==> config.mk <==
export PLATFORM = asap7
export DESIGN_NAME = clock_phase_monitor
export DESIGN_NICKNAME = d
export VERILOG_FILES = /design/src/rtl/clock_monitor_pkg.sv /design/src/rtl/clock_phase_sampler.sv /design/src/rtl/clock_phase_monitor.sv
export SDC_FILE = /design/constraint.sdc
export NUM_CORES = 1
export LEC_CHECK = 0
export ABC_AREA = 1
export BUFFER_PORTS_ARGS = -buffer_cell BUFx2_ASAP7_75t_R
export CORE_ASPECT_RATIO = 1.1
export CORE_MARGIN = 1
export CORE_UTILIZATION = 40
export CORNER = BC
export CTS_CLUSTER_SIZE = 28
export DETAILED_ROUTE_END_ITERATION = 6
export HOLD_SLACK_MARGIN = 2.0
export PLACE_DENSITY = 0.6
export SLEW_MARGIN = 10
export SYNTH_ARGS = -nofsm -noshare
export SYNTH_HDL_FRONTEND = slang
export SYNTH_SLANG_ARGS = --single-unit
==> constraint.sdc <==
# times in ps, capacitances in fF
create_clock -name clock -period 220 [get_ports clock]
set_input_delay 22 -clock clock [delete_from_list [all_inputs] [get_ports clock]]
set_output_delay 22 -clock clock [all_outputs]
set_load 0.5 [all_outputs]
==> src/rtl/clock_monitor_pkg.sv <==
// Shared constants for the derived-clock phase monitor: FSM state encodings,
// fault cause codes and bit positions inside the 4-bit sample vector.
package clock_monitor_pkg;

  // FSM state encodings
  localparam logic [1:0] StIdle    = 2'd0;
  localparam logic [1:0] StAcquire = 2'd1;
  localparam logic [1:0] StLocked  = 2'd2;
  localparam logic [1:0] StFault   = 2'd3;

  // Fault cause codes reported on fault_code
  localparam logic [2:0] FC_NONE          = 3'd0;
  localparam logic [2:0] FC_STALL         = 3'd1;
  localparam logic [2:0] FC_NO_LOCK       = 3'd2;
  localparam logic [2:0] FC_PAIR          = 3'd3;
  localparam logic [2:0] FC_MISSED_TOGGLE = 3'd4;

  // Sample vector layout: {processor, imem, dmem, regfile}
  localparam int unsigned BitProc    = 3;
  localparam int unsigned BitImem    = 2;
  localparam int unsigned BitDmem    = 1;
  localparam int unsigned BitRegfile = 0;

endpackage

==> src/rtl/clock_phase_sampler.sv <==
// Samples the four derived clocks as data on the master clock and flags
// per-cycle toggling and complementary-pair health.
module clock_phase_sampler
  import clock_monitor_pkg::*;
(
  input  logic       clk_i,
  input  logic       rst_ni,
  input  logic [3:0] sample_i,
  output logic       toggle_ok_o,
  output logic       any_toggle_o,
  output logic       pair_ok_o
);

  logic [3:0] s_cur_q, s_cur_d;
  logic [3:0] s_prev_q, s_prev_d;
  logic       cur_valid_q, cur_valid_d;
  logic       prev_valid_q, prev_valid_d;
  logic [3:0] diff;

  // Next-state: shift the sample pipeline; s_prev only holds a real sample
  // from the second edge after reset release, hence the two-stage valid.
  always_comb begin
    s_cur_d      = sample_i;
    s_prev_d     = s_cur_q;
    cur_valid_d  = 1'b1;
    prev_valid_d = cur_valid_q;
  end

  // Sample registers
  always_ff @(posedge clk_i or negedge rst_ni) begin
    if (!rst_ni) begin
      s_cur_q      <= 4'b0000;
      s_prev_q     <= 4'b0000;
      cur_valid_q  <= 1'b0;
      prev_valid_q <= 1'b0;
    end else begin
      s_cur_q      <= s_cur_d;
      s_prev_q     <= s_prev_d;
      cur_valid_q  <= cur_valid_d;
      prev_valid_q <= prev_valid_d;
    end
  end

  // Health flags derived from the two most recent samples
  always_comb begin
    diff         = s_cur_q ^ s_prev_q;
    toggle_ok_o  = prev_valid_q && (diff == 4'b1111);
    any_toggle_o = prev_valid_q && (diff != 4'b0000);
    pair_ok_o    = (s_cur_q[BitProc] ^ s_cur_q[BitDmem]) &&
                   (s_cur_q[BitImem] ^ s_cur_q[BitRegfile]);
  end

endmodule

==> src/rtl/clock_phase_monitor.sv <==
// Monitors the clock divider outputs against the master clock: acquires lock
// after consecutive healthy samples, then faults on pair or toggle violations.
module clock_phase_monitor
  import clock_monitor_pkg::*;
#(
  parameter int unsigned LOCK_CYCLES = 8,
  parameter int unsigned TIMEOUT     = 64
) (
  input  logic       clock,
  input  logic       reset,
  input  logic       processor_clock,
  input  logic       imem_clock,
  input  logic       dmem_clock,
  input  logic       regfile_clock,
  input  logic       clear,
  output logic       locked,
  output logic       fault,
  output logic [2:0] fault_code,
  output logic [7:0] fault_count
);

  localparam int unsigned WaitW = $clog2(TIMEOUT);
  localparam int unsigned GoodW = $clog2(LOCK_CYCLES + 1);
  localparam logic [WaitW-1:0] WaitLast = WaitW'(TIMEOUT - 1);
  localparam logic [GoodW-1:0] GoodLast = GoodW'(LOCK_CYCLES - 1);

  logic             toggle_ok, any_toggle, pair_ok, good_sample;
  logic [1:0]       state_q, state_d;
  logic [WaitW-1:0] wait_cnt_q, wait_cnt_d;
  logic [GoodW-1:0] good_cnt_q, good_cnt_d;
  logic [2:0]       fault_code_q, fault_code_d;
  logic [7:0]       fault_count_q, fault_count_d;
  logic             enter_fault;

  clock_phase_sampler u_sampler (
    .clk_i        (clock),
    .rst_ni       (reset),
    .sample_i     ({processor_clock, imem_clock, dmem_clock, regfile_clock}),
    .toggle_ok_o  (toggle_ok),
    .any_toggle_o (any_toggle),
    .pair_ok_o    (pair_ok)
  );

  assign good_sample = toggle_ok && pair_ok;

  // Next-state logic for the FSM, counters and fault bookkeeping
  always_comb begin
    state_d       = state_q;
    wait_cnt_d    = wait_cnt_q;
    good_cnt_d    = good_cnt_q;
    fault_code_d  = fault_code_q;
    fault_count_d = fault_count_q;
    enter_fault   = 1'b0;
    case (state_q)
      StIdle: begin
        if (any_toggle) begin
          state_d    = StAcquire;
          wait_cnt_d = '0;
          good_cnt_d = '0;
        end else if (wait_cnt_q == WaitLast) begin
          state_d      = StFault;
          fault_code_d = FC_STALL;
          enter_fault  = 1'b1;
        end else begin
          wait_cnt_d = wait_cnt_q + 1'b1;
        end
      end
      StAcquire: begin
        // Lock is checked first so it wins over a simultaneous timeout
        if (good_sample && (good_cnt_q == GoodLast)) begin
          state_d    = StLocked;
          wait_cnt_d = '0;
          good_cnt_d = '0;
        end else if (wait_cnt_q == WaitLast) begin
          state_d      = StFault;
          fault_code_d = FC_NO_LOCK;
          enter_fault  = 1'b1;
        end else begin
          wait_cnt_d = wait_cnt_q + 1'b1;
          good_cnt_d = good_sample ? good_cnt_q + 1'b1 : '0;
        end
      end
      StLocked: begin
        if (!pair_ok) begin
          state_d      = StFault;
          fault_code_d = FC_PAIR;
          enter_fault  = 1'b1;
        end else if (!toggle_ok) begin
          state_d      = StFault;
          fault_code_d = FC_MISSED_TOGGLE;
          enter_fault  = 1'b1;
        end
      end
      StFault: begin
        if (clear) begin
          state_d      = StIdle;
          wait_cnt_d   = '0;
          good_cnt_d   = '0;
          fault_code_d = FC_NONE;
        end
      end
      default: state_d = StIdle;
    endcase
    if (enter_fault && (fault_count_q != 8'hFF)) begin
      fault_count_d = fault_count_q + 8'd1;
    end
  end

  // State and counter registers
  always_ff @(posedge clock or negedge reset) begin
    if (!reset) begin
      state_q       <= StIdle;
      wait_cnt_q    <= '0;
      good_cnt_q    <= '0;
      fault_code_q  <= FC_NONE;
      fault_count_q <= 8'd0;
    end else begin
      state_q       <= state_d;
      wait_cnt_q    <= wait_cnt_d;
      good_cnt_q    <= good_cnt_d;
      fault_code_q  <= fault_code_d;
      fault_count_q <= fault_count_d;
    end
  end

  // Outputs are decodes of registered state
  always_comb begin
    locked      = (state_q == StLocked);
    fault       = (state_q == StFault);
    fault_code  = fault_code_q;
    fault_count = fault_count_q;
  end

endmodule

== Word level (Yosys, flattened, before mapping) ==
Index checks and enable logic that the tools add are counted.
Cells by class
  bitwise operators: 3
  reduce and logical (&&, ||, !) cells: 13
  muxes and demuxes: 32
  div/mod/pow operators: 0
  $lt $le $gt $ge: 0
  shift-type cells: 0
  equal/unequal tests: 15
  multiply operators: 0
  $add $sub $neg: 3
Operator list (number)
  $mux 6: 4
  $mux 3: 7
  $mux 4: 5
  $pmux 6 s3: 1
  $mux 2: 6
  $ne 2x2->1 const B: 6
  $pmux 3 s4: 1
  $pmux 4 s3: 1
  $add 8x1->8 const B: 1
  $ne 8x8->1 const B: 1
  $pmux 2 s4: 1
  $add 6x1->6 const B: 1
  $eq 6x6->1 const B: 1
  $logic_and 1x1->1: 6
  $ne 3x3->1 const B: 2
  $reduce_and 6->1: 1
  $mux 1: 5
  $add 4x1->4 const B: 1
  $eq 2x2->1 const B: 2
  $eq 4x3->1 const B: 1
  $eq 4x4->1 const B: 1
  $reduce_and 2->1: 2
  $reduce_and 4->1: 1
  $reduce_bool 4->1: 1
  6 further kinds: 7
Word-level totals
  ROM bits: 0
  memories: 0
  word-level logic and storage cells: 75
  flip-flop bits (word level): 33
  latch bits: 0
  input bits: 7
  bits in writable memories: 0
  output and inout port bits: 13

== Longest topological paths before layout ==
Gate-level depths: netlist of the first run.
  depth after elaboration: 8
  mapped depth: 9
  gate-level depth less buffers: 9

== Modules after synthesis ==
From an unflattened synthesis of the first run, not the netlist that was laid out.
Unflattened totals
  cell total of the unflattened synthesis: 231
  area, all modules: 32.280 um2
Modules (own cells, without submodules)
  clock_phase_monitor: times used 1, seq. area each 8.719 um2, area each 26.419 um2, cells an instance 200
  clock_phase_sampler: times used 1, seq. area each 3.791 um2, area each 5.861 um2, cells an instance 31

== Worst setup path after synthesis of the first run ==
Ideal clock, no wire load.
  kind: register -> register
  from: register u_sampler.s_cur_q[1]
  to: register good_cnt_q[3]
  buffers on the path: 0
  data required time: 205.3 ps
  setup time: 14.7 ps
  period minus slack after synthesis: 204.6 ps
  path slack: 15.4 ps
  cell stages (with the launch flop): 8
  data arrival time: 189.9 ps
  path through: DFFASRHQNx1 -> XOR2x2 -> NAND3x2 -> NOR2x2 -> NAND2x2 -> NAND2x2 -> NAND2x1 -> OA21x2
Between the ends
  longest elaborated chain between the ends: 8
  elaborated cells between the ends (all ways): 16
  those cells by class: 3 x eq/ne; 4 x mux; 2 x bitwise; 7 x reduce/logical
RTL lines
  start, declared: RTL line clock_phase_sampler.sv:14  | logic [3:0] s_cur_q, s_cur_d;
  start signal, assigned: RTL line clock_phase_sampler.sv:37  | s_cur_q <= s_cur_d;
  $xor 4x4->4: RTL line clock_phase_sampler.sv:46  | diff = s_cur_q ^ s_prev_q;
  $eq 4x4->1: RTL line clock_phase_sampler.sv:47  | toggle_ok_o = prev_valid_q && (diff == 4'b1111);
  $logic_and 1x1->1: RTL line clock_phase_sampler.sv:47
  $logic_and 1x1->1: RTL line clock_phase_monitor.sv:44  | assign good_sample = toggle_ok && pair_ok;
  $mux 4: RTL line clock_phase_monitor.sv:80  | good_cnt_d = good_sample ? good_cnt_q + 1'b1 : '0;
  $mux 4: RTL line clock_phase_monitor.sv:74  | end else if (wait_cnt_q == WaitLast) begin
  $mux 4: RTL line clock_phase_monitor.sv:70  | if (good_sample && (good_cnt_q == GoodLast)) begin
  $pmux 4 s3: RTL line clock_phase_monitor.sv:54  | case (state_q)
  end signal, assigned: RTL line clock_phase_monitor.sv:120  | good_cnt_q <= good_cnt_d;
  end, declared: RTL line clock_phase_monitor.sv:30  | logic [GoodW-1:0] good_cnt_q, good_cnt_d;
Parallel ways exist; a longest one is shown, timed or not. The select of a mux whose other input is x is not followed.
A chain may end at the register's enable or synchronous reset.

== Worst setup path after layout of the first run ==
  from: register u_sampler.s_cur_q[2]
  to: register fault_count_q[6], in the netlist fault_count[6]
Between the ends
  longest elaborated chain between the ends: 8
  elaborated cells between the ends (all ways): 15
  those cells by class: 1 x eq/ne; 5 x mux; 2 x bitwise; 7 x reduce/logical
RTL lines
  $xor 4x4->4: RTL line clock_phase_sampler.sv:46
  $eq 4x4->1: RTL line clock_phase_sampler.sv:47
  $logic_and 1x1->1: RTL line clock_phase_sampler.sv:47
  $logic_and 1x1->1: RTL line clock_phase_monitor.sv:44
  $logic_and 1x1->1: RTL line clock_phase_monitor.sv:70
  $mux 1: RTL line clock_phase_monitor.sv:70
  $pmux 1 s3 *: RTL line clock_phase_monitor.sv:54
  $logic_and 1x1->1 *: RTL line clock_phase_monitor.sv:104  | if (enter_fault && (fault_count_q != 8'hFF)) begin
  end signal, assigned: RTL line clock_phase_monitor.sv:122  | fault_count_q <= fault_count_d;
  end, declared: RTL line clock_phase_monitor.sv:32  | logic [7:0] fault_count_q, fault_count_d;
Every way passes the cells marked *; elsewhere a longest branch is shown, timed or not.

==> impl_metrics.env, run 1 <==
export IMPL_pin_count=20
export IMPL_synthDistinctLibCells=27
export IMPL_hp_start="processor_clock"
export IMPL_placed_area_um2=37.28
export IMPL_die_area_um2=119.1
export IMPL_cts_tree="done"
export IMPL_use_m4_pct=1.702
export IMPL_design_core_area_um2=77.33
export IMPL_synth_seq_area_share_pct=39.39
export IMPL_htreeDepth=2
export IMPL_fin_nets=316
export IMPL_gr_total_overflow=0
export IMPL_multi_input_area_um2=17.34
export IMPL_slew_viol_final=0
export IMPL_synth_warnings=1
export IMPL_synth_cells=227
export IMPL_crit_end="fault_count[6]"
export IMPL_ys_ff_latch=33
export IMPL_clkLatencyLatePin_ps=38
export IMPL_max_freq_ghz=4.602
export IMPL_power_density_mw_per_mm2=15590
export IMPL_io_buffers=19
export IMPL_status="complete, no violations"
export IMPL_rr_worst_depth=9
export IMPL_worst_slew_pin_slew_ps=114.8
export IMPL_worstSetupStartpointType="register"
export IMPL_vdd_ir_drop_max_uv=3294
export IMPL_synth_area_um2=31.76
export IMPL_crit_arrival_ps=243
export IMPL_p_leak_nw=21.00
export IMPL_grt_pass1_vias=1992
export IMPL_worst_slack_ps=2.711
export IMPL_cts_clk_slew_worst_paths_ps=25
export IMPL_fin_skew_ps=3.447
export IMPL_crit_required_ps=246
export IMPL_seq_area_um2=12.51
export IMPL_dr_pass1_iters=2
export IMPL_pre_cts_ws_ps=5.691
export IMPL_vias_per_cell=5.339
export IMPL_drv_cap=0
export IMPL_initial_core_util_pct=41.06
export IMPL_rrSetupSlack_ps=3
export IMPL_root_buffer="BUFx2"
export IMPL_nFillCells=446
export IMPL_busiest_layer="M2"
export IMPL_grt_first_pass_wirelength_um=857
export IMPL_hold_violations=0
export IMPL_crit_path_start="u_sampler.s_cur_q[2]"
export IMPL_die_height_um=11.35
export IMPL_dpl_hpwl_um=386.9
export IMPL_avgSynthCellArea_um2=0.1399
export IMPL_grtUsagem2_pct=11.87
export IMPL_antenna_left=0
export IMPL_final_area_um2=39.45
export IMPL_syn_to_final_growth_pct=24.24
export IMPL_vias=2018
export IMPL_fin_crit_ps=217.3
export IMPL_rr_startpoint="u_sampler.s_cur_q[2]"
export IMPL_post_route_period_util_pct=98.77
export IMPL_grt_use_m3_pct=11.66
export IMPL_die_width_um=10.50
export IMPL_clock_path_buffers=2
export IMPL_async_flop_share_pct=100.0
export IMPL_rsz0062_at_grt="true"
export IMPL_drtIter0Drc=36
export IMPL_rows=34
export IMPL_hold_path_class="in2reg"
export IMPL_layout_commonest_cell="INVx1"
export IMPL_worstHoldPathCells=3
export IMPL_grtUsageTotal_pct=5.589
export IMPL_cts_buffers=5
export IMPL_layout_drive_gt1_share_pct=30.32
export IMPL_crit_type="reg2reg"
export IMPL_clock_sinks=33
export IMPL_utilization_pct=51.02
export IMPL_finalSetupViolations=0
export IMPL_path_max_fanout=6
export IMPL_layout_common_cells="INVx1, NAND2x1, BUFx2, TIEHIx1, DFFASRHQNx1"
export IMPL_grt_max_degree=34
export IMPL_diodes=0
export IMPL_maxSlewHeadroom_pct=64.12
export IMPL_gp_congestion=0.5061
export IMPL_synth_ff_type="DFFASRHQNx1"
export IMPL_detail_route_wirelength_um=484
export IMPL_drc_errors=0
export IMPL_critPathCaptureType="register"
export IMPL_wl_per_cell_um=1.280
export IMPL_worstReg2RegEnd="fault_count[6]"
==> power breakdown <==
| group | internal (W) | total, W | switching (W) |
|---|---|---|---|
| Combinational | 0.0000975 | 0.000210 | 0.000112 |
| Clock | 0.0000949 | 0.000178 | 0.0000836 |
| Sequential | 0.000202 | 0.000227 | 0.0000250 |
| Total | 0.000394 | 0.000615 | 0.000221 |
==> state kept, by name (all words and copies together) (netlist names) <==
| signal | cells |
|---|---|
| fault_code | 3 |
| fault_count | 8 |
| u_sampler.s_prev_q | 4 |
| wait_cnt_q | 6 |
| good_cnt_q | 4 |
| state_q | 2 |
| u_sampler.s_cur_q | 4 |
| u_sampler.cur_valid_q | 1 |
| u_sampler.prev_valid_q | 1 |
==> per-stage QoR <==
| step | power [W] | hold slack, ps | TNS [ps] | std cells |
|---|---|---|---|---|
| after floorplan | 0.0004006 | 5.097 | 0 | 260 |
| after global placement | 0.0004361 | 23.05 | 0 | 355 |
| after detailed placement | 0.0004373 | 23.12 | 0 | 355 |
| after CTS | 0.0006166 | 2.092 | 0 | 372 |
| after global routing | 0.0006395 | 2.147 | -41.83 | 378 |
| final | 0.0006152 | 3.911 | 0 | 378 |
==> kinds of logic (layout without fill, tap and decap cells) <==
kind of cell,Yosys count,in the layout,synth area share (%)
flip-flops,33,33,39.39
other,1,34,0.1377
buffers and inverters,42,92,6.244
AND/OR/NAND/NOR,85,85,27.82
AO/OA/AOI/OAI,44,44,15.24
XOR/XNOR,22,22,11.16
==> worst min path at each step <==
stage                                 to
global route        u_sampler.s_cur_q[3]
CTS                 u_sampler.s_cur_q[0]
global placement    u_sampler.s_cur_q[2]
detailed placement  u_sampler.s_cur_q[0]
finish              u_sampler.s_cur_q[3]
floorplan                  fault_code[0]
==> layer usage <==
layer,wire length [µm],part of all wire [%],up-vias
M5,17,3.5,0
M2,192,40,1098
M1,-,-,832
M6,0,0,0
M3,241,50,70
M4,34,7.0,18
M7,0,0,-
==> Yosys cell counts, types with 2 or more instances <==
master	count	area [µm²]
NAND2x1	37	3.237
DFFASRHQNx1	33	12.51
AO21x1	8	0.6998
OR4x1	3	0.3062
OAI21x1	15	1.750
OA21x2	4	0.4082
INVx2	2	0.1166
NAND2x2	5	0.7290
NOR2x2	2	0.2916
NAND3x1	7	1.123
NOR3x1	3	0.4811
NOR2x1	21	1.837
BUFx3	2	0.1750
INVx1	37	1.618
AND2x2	3	0.2624
AOI21x1	15	1.750
XOR2x2	14	2.245
XNOR2x2	7	1.123
==> worst max-delay path, stage by stage (launching register included) <==
cell         delay (ps)
DFFASRHQNx1          62
XNOR2x1              26
NOR2x1               15
NAND2x2              14
NOR2x2               12
NAND2x2              16
NAND2x2              10
AOI21x1              27
NAND2x1              12
NAND2x1               9
==> area by class of cell <==
class                   instances  share of cell area (%)
tie cells                      34                   3.769
multi-input cells             151                   43.94
clock buffers                   7                   2.106
well taps                      68                   5.026
clock inverters                 1                  0.2217
inverters                      39                   4.398
repair buffers                 45                   8.832
flip-flops and latches         33                   31.71
==> what timing repair did <==
action | in CTS | in global routing
endpoints found under the hold margin | 15 | 3
hold buffers | 9 | 3
setup buffers | 0 | 3
gates resized for setup | 0 | 2
setup endpoints to repair | 0 | 15
Note: power is estimated with default switching activity, not from simulation.
==> run 2, diff against run 1 <==
CTS_BUF_LIST = BUFx4_ASAP7_75t_R BUFx8_ASAP7_75t_R   (was not set)
==> run 2 against run 1 <==
Against the previous run:
- maximum frequency increased by 0.15%
- sequential cell count unchanged
- core utilization decreased by 0.25 points
- count of clock-buffer cells in the layout is 2 lower
- routed wire length up 0.62%
- first-iteration DRC count is 31% lower
- largest power group unchanged
==> impl_metrics.env, run 2 (same netlist as run 1, synthesis figures left out) <==
export IMPL_design_core_area_um2=77.33
export IMPL_busiest_layer="M3"
export IMPL_cts_clk_slew_worst_paths_ps=17
export IMPL_slew_viol_final=0
export IMPL_hold_violations=0
export IMPL_worstSetupStartpointType="register"
export IMPL_nFillCells=451
export IMPL_drtIter0Drc=25
export IMPL_cts_tree="done"
export IMPL_dr_pass1_iters=2
export IMPL_htreeDepth=2
export IMPL_vdd_ir_drop_max_uv=3168
export IMPL_totalPowerFinal_w=0.0005814
export IMPL_syn_to_final_growth_pct=23.65
export IMPL_vias=2003
export IMPL_pin_count=20
export IMPL_fin_nets=317
export IMPL_io_buffers=19
export IMPL_clock_sinks=33
export IMPL_antenna_left=0
export IMPL_critPathCaptureType="register"
export IMPL_die_width_um=10.50
export IMPL_power_density_mw_per_mm2=14810
export IMPL_rows=34
export IMPL_grtUsagem2_pct=11.87
export IMPL_dpl_hpwl_um=386.9
export IMPL_clock_path_buffers=2
export IMPL_vias_per_cell=5.285
export IMPL_grt_pass1_vias=2020
export IMPL_crit_arrival_ps=245
export IMPL_initial_core_util_pct=41.06
export IMPL_grt_first_pass_wirelength_um=868
export IMPL_diodes=0
export IMPL_post_route_period_util_pct=98.62
export IMPL_fin_skew_ps=2.536
export IMPL_layout_common_cells="INVx1, NAND2x1, TIEHIx1, DFFASRHQNx1, BUFx2"
export IMPL_grt_max_degree=34
export IMPL_wl_per_cell_um=1.285
export IMPL_max_freq_ghz=4.609
export IMPL_hold_path_class="in2async"
export IMPL_root_buffer="BUFx4"
export IMPL_crit_type="reg2reg"
export IMPL_drc_errors=0
export IMPL_detail_route_wirelength_um=487
export IMPL_finalSetupViolations=0
export IMPL_largest_reg_flops=8
export IMPL_maxSlewHeadroom_pct=62.53
export IMPL_path_max_fanout=6
export IMPL_fin_crit_ps=217.0
export IMPL_die_height_um=11.35
export IMPL_use_m4_pct=1.839
export IMPL_hold_slack_ps=4.218
export IMPL_p_leak_nw=20.78
export IMPL_grt_use_m3_pct=11.89
export IMPL_cts_buffers=5
export IMPL_drv_cap=0
export IMPL_layout_commonest_cell="INVx1"
export IMPL_worst_slew_pin_slew_ps=119.9
export IMPL_clkLatencyLatePin_ps=42
export IMPL_gp_congestion=0.5061
export IMPL_status="complete, no violations"
export IMPL_layout_drive_gt1_share_pct=30.23
export IMPL_crit_required_ps=248
export IMPL_rr_worst_depth=9
export IMPL_utilization_pct=50.77
export IMPL_grtUsageTotal_pct=5.686
export IMPL_die_area_um2=119.1
export IMPL_gr_total_overflow=0
export IMPL_rsz0062_at_grt="true"
-- run 2: changes by cell type in the layout (fill, tap and decap cells not counted), sizes merged --
cell	previous run	this run
INV	40	42
BUF	52	51
-- run 2: stage by stage --
| step | cells | TNS, ps | instance area (µm²) | worst slack (ps) |
|---|---|---|---|---|
| 6_report | 379 | 0 | 39.26 | 3.030 |
| 5_1_grt | 379 | -24.16 | 39.26 | -3.244 |
| 4_1_cts | 376 | 0 | 38.94 | 2.377 |
| 3_5_place_dp | 355 | 0 | 37.28 | 5.691 |
| 3_3_place_gp | 355 | 0 | 37.28 | 6.580 |
| 2_1_floorplan | 260 | 0 | 33.20 | 15.44 |
-- run 2: path summary, 6_finish.rpt --
kind                                             from                     end  slack [ps]
worst min-delay path                            reset           wait_cnt_q[2]           4
worst max-delay path             u_sampler.s_cur_q[2]          fault_count[6]           3
min in group clock                      regfile_clock    u_sampler.s_cur_q[0]          13
max in group asynchronous                       reset   u_sampler.s_prev_q[1]         185
worst max register to register   u_sampler.s_cur_q[2]          fault_count[6]           3
worst min register to register  u_sampler.cur_valid_q  u_sampler.prev_valid_q          32
-- run 2: cell type report --
type	count	area [µm²]	share of cell area (%)
clock buffers	5	0.5103	1.300
clock inverters	3	0.2041	0.5199
inverters	39	1.735	4.419
multi-input cells	151	17.28	44.00
flip-flops and latches	33	12.51	31.86
well taps	68	1.983	5.050
tie cells	34	1.487	3.788
repair buffers	46	3.558	9.061
-- run 2: what timing repair did --
action / 4_1_cts / 5_1_grt
setup endpoints to repair: 0 / 15
hold endpoints to repair: 19 / 0
hold buffers: 13 / 0
setup buffers: 0 / 3
gates resized for setup: 0 / 1
-- run 2: metal layers --
metal | share of wire (%) | wire, µm | vias up
M1 | - | - | 834
M2 | 40 | 194 | 1086
M3 | 49 | 241 | 67
M4 | 7.0 | 34 | 16
M5 | 3.5 | 17 | 0
M6 | 0 | 0 | 0
M7 | 0 | 0 | -
-- run 2: critical path, cell delays in order, from the launching register on --
cell,delay (ps)
DFFASRHQNx1,60
XNOR2x1,26
NOR2x1,15
NAND2x2,14
NOR2x2,12
NAND2x2,16
NAND2x2,10
AOI21x1,27
NAND2x1,12
NAND2x1,9
-- run 2: where the power goes --
| part | total (W) | internal, W | switching (W) |
|---|---|---|---|
| clock | 0.000144 | 0.0000602 | 0.0000838 |
| combinational | 0.000209 | 0.0000976 | 0.000112 |
| sequential | 0.000228 | 0.000203 | 0.0000249 |
| total | 0.000581 | 0.000361 | 0.000221 |
==> run 3, diff against run 2 <==
ABC_AREA = not set   (was 1)
PLACE_DENSITY = 0.61   (was 0.6)
==> run 3 against run 2 <==
Against the previous run:
- the flow now finishes with violations (negative setup slack)
- non-clock buffer count grew 11
- core utilization rose by 4.5 points
- synthesized area is 19% lower
- combinational power increased by 87%
- worst hold slack worse by 0.52 ps
- final cell count shrank 14%
- first-iteration DRC count grew 64%
- routed wire length decreased by 13%
- maximum frequency decreased by 2.8%
- sequential share of layout area grew 4.8 points
- synthesized cell count decreased by 24%
==> impl_metrics.env, run 3 <==
export IMPL_hp_start="processor_clock"
export IMPL_die_width_um=9.651
export IMPL_power_density_mw_per_mm2=24070
export IMPL_post_route_period_util_pct=101.5
export IMPL_layout_commonest_cell="TIEHIx1"
export IMPL_crit_cells=8
export IMPL_path_buf_inv=1
export IMPL_grt_pass1_vias=1681
export IMPL_seq_area_um2=12.51
export IMPL_synth_cells=172
export IMPL_clkLatencyLatePin_ps=40
export IMPL_stdcell_count=327
export IMPL_root_buffer="BUFx4"
export IMPL_drv_cap=0
export IMPL_max_freq_ghz=4.479
export IMPL_synth_most_common_cell="DFFASRHQNx1"
export IMPL_crit_path_start="u_sampler.s_cur_q[2]"
export IMPL_clock_path_buffers=2
export IMPL_synth_ff_type="DFFASRHQNx1"
export IMPL_synth_seq_area_share_pct=48.56
export IMPL_die_area_um2=100.5
export IMPL_async_flop_share_pct=100.0
export IMPL_syn_to_final_growth_pct=32.37
export IMPL_rsz0062_at_grt="true"
export IMPL_dpl_cell_count=308
export IMPL_worst_slew_pin_slew_ps=104.6
export IMPL_rrSetupSlack_ps=-3
export IMPL_worst_slack_ps=-3.260
export IMPL_nFillCells=389
export IMPL_gr_total_overflow=0
export IMPL_synth_comb_area_leader="simple AND/OR/NAND/NOR gates"
export IMPL_htreeDepth=2
export IMPL_die_height_um=10.42
export IMPL_maxSlewHeadroom_pct=67.30
export IMPL_synth_common_cells="DFFASRHQNx1, INVx1, OR3x1"
export IMPL_ys_ff_latch=33
export IMPL_cts_tree="done"
export IMPL_synth_xor_area_share_pct=7.980
export IMPL_pin_count=20
export IMPL_drtIter0Drc=41
export IMPL_io_buffers=19
export IMPL_synth_warnings=1
export IMPL_worstHoldPathCells=3
export IMPL_initial_core_util_pct=41.77
export IMPL_synthDistinctLibCells=33
export IMPL_timing_critical_path_mode_cell="OR3x1"
export IMPL_detail_route_wirelength_um=423
export IMPL_vias_per_cell=5.333
export IMPL_hold_path_class="in2reg"
export IMPL_avgSynthCellArea_um2=0.1498
export IMPL_antenna_left=0
export IMPL_rr_startpoint="u_sampler.s_cur_q[2]"
export IMPL_cpMaxStageDelayCell="DFFASRHQNx1"
export IMPL_crit_chain="XNOR2x1, OR3x1, OR3x1, OA211x2, OR3x1, BUFx6f, NAND2x2, XNOR2x1"
export IMPL_cts_buffers=5
export IMPL_synthDominantCellAreaShare_pct=48.56
export IMPL_wl_per_cell_um=1.294
export IMPL_grt_max_degree=34
export IMPL_worstSetupStartpointType="register"
export IMPL_crit_arrival_ps=249
export IMPL_synth_compound_area_share_pct=12.68
export IMPL_cts_clk_slew_worst_paths_ps=14
export IMPL_path_max_fanout=9
export IMPL_multi_input_area_um2=11.77
export IMPL_finalSetupViolations=4
export IMPL_synthAdderAreaFrac_pct=0
export IMPL_critPathCaptureType="register"
export IMPL_crit_family="simple AND/OR/NAND/NOR gates"
export IMPL_dr_pass1_iters=3
export IMPL_rows=30
export IMPL_design_core_area_um2=61.67
export IMPL_layout_common_cells="TIEHIx1, DFFASRHQNx1, BUFx2, BUFx3, INVx1"
export IMPL_utilization_pct=55.30
export IMPL_synth_simple_area_share_pct=25.01
export IMPL_synth_top_area_cell="DFFASRHQNx1"
export IMPL_layout_drive_gt1_share_pct=35.21
export IMPL_vdd_ir_drop_max_uv=4589
export IMPL_status="complete, but fails checks"
export IMPL_violations="negative setup slack"
export IMPL_fin_nets=273
export IMPL_crit_type="reg2reg"
export IMPL_fin_crit_ps=223.3
export IMPL_largest_reg_flops=8
export IMPL_fin_skew_ps=2.553
export IMPL_crit_required_ps=246
export IMPL_drc_errors=0
export IMPL_hold_violations=0
export IMPL_cpPeakStageDelay_ps=52
export IMPL_yosys_top_cells_area="DFFASRHQNx1, XNOR2x1, OR3x1, INVx1, AO21x1"
export IMPL_diodes=0
export IMPL_grt_first_pass_wirelength_um=727
export IMPL_grtUsageTotal_pct=5.745
export IMPL_gp_congestion=0.5179
export IMPL_rr_worst_depth=8
export IMPL_synth_area_um2=25.76
export IMPL_dpl_hpwl_um=340.5
export IMPL_cts_resized=0
export IMPL_clock_sinks=33
export IMPL_p_leak_nw=17.58
export IMPL_slew_viol_final=0
export IMPL_vias=1744
==> run 3: changes by cell type after synthesis, moves of 4 or more <==
cell     previous run  this run
OAI21x1            15         1
NAND2x2             5         1
OR3x1               1        13
XNOR2x2             7         2
AOI21x1            15         5
XOR2x2             14         1
INVx1              37        25
NAND3x1             7         1
OR2x2               0         7
AND3x1              1         8
NOR2x1             21         9
XNOR2x1             1         9
NAND2x1            37        10
==> run 3: per-stage QoR <==
step	TNS [ps]	setup slack, ps	hold WS, ps	power, W	instance area (µm²)
floorplan	-9.064	-3.323	5.097	0.0005418	27.21
global placement	-0.3882	-0.3882	23.14	0.0006589	32.47
detailed placement	-3.172	-2.271	23.13	0.0006611	32.47
CTS	-14.65	-4.136	2.625	0.0008215	33.94
global route	-73.41	-9.553	2.100	0.0008547	34.10
finish	-9.496	-3.260	3.694	0.0008208	34.10
==> run 3: where the power goes <==
| part | switching [W] | total, W | internal (W) |
|---|---|---|---|
| Sequential | 0.0000345 | 0.000272 | 0.000237 |
| Clock | 0.0000718 | 0.000158 | 0.0000863 |
| Combinational | 0.000189 | 0.000391 | 0.000202 |
==> run 3: layout make-up <==
cell class,count,share of cell area (%)
Sequential cell,33,36.68
Multi-Input combinational cell,109,34.50
Timing Repair Buffer,57,13.55
Tap cell,60,5.130
Tie cell,34,4.361
Inverter,26,3.378
Clock buffer,8,2.394
==> run 3: cells by family after synthesis <==
family                 count (synthesis)
flip-flops                            33
buffers and inverters                 29
AND/OR/NAND/NOR                       68
AO/OA/AOI/OAI                         29
other                                  1
XOR/XNOR                              12
==> run 3: worst paths after layout <==
| check | endpoint |
|---|---|
| setup reg to reg | fault_count[0] |
| min in group asynchronous | good_cnt_q[1] |
| max in group asynchronous | wait_cnt_q[1] |
| setup / recovery | fault_count[0] |
| hold / removal | u_sampler.s_cur_q[3] |
| hold reg to reg | u_sampler.prev_valid_q |
==> run 3: tightest hold or removal path: cells and delay by family <==
kind                   cells  cell delay (ps)
buffers and inverters      3               34
==> run 3: per-layer routing <==
layer,GRT usage [%],wire length [µm]
M6,0,0
M3,11.73,223
M5,2.127,14
M2,12.03,157
M4,2.225,28
M7,0,0
==> run 3: repair_timing <==
action | in CTS | in global routing
setup buffers | 0 | 1
setup endpoints to repair | 7 | 11
pin swaps | 2 | 3
hold buffers | 9 | 1
endpoints found under the hold margin | 27 | 1
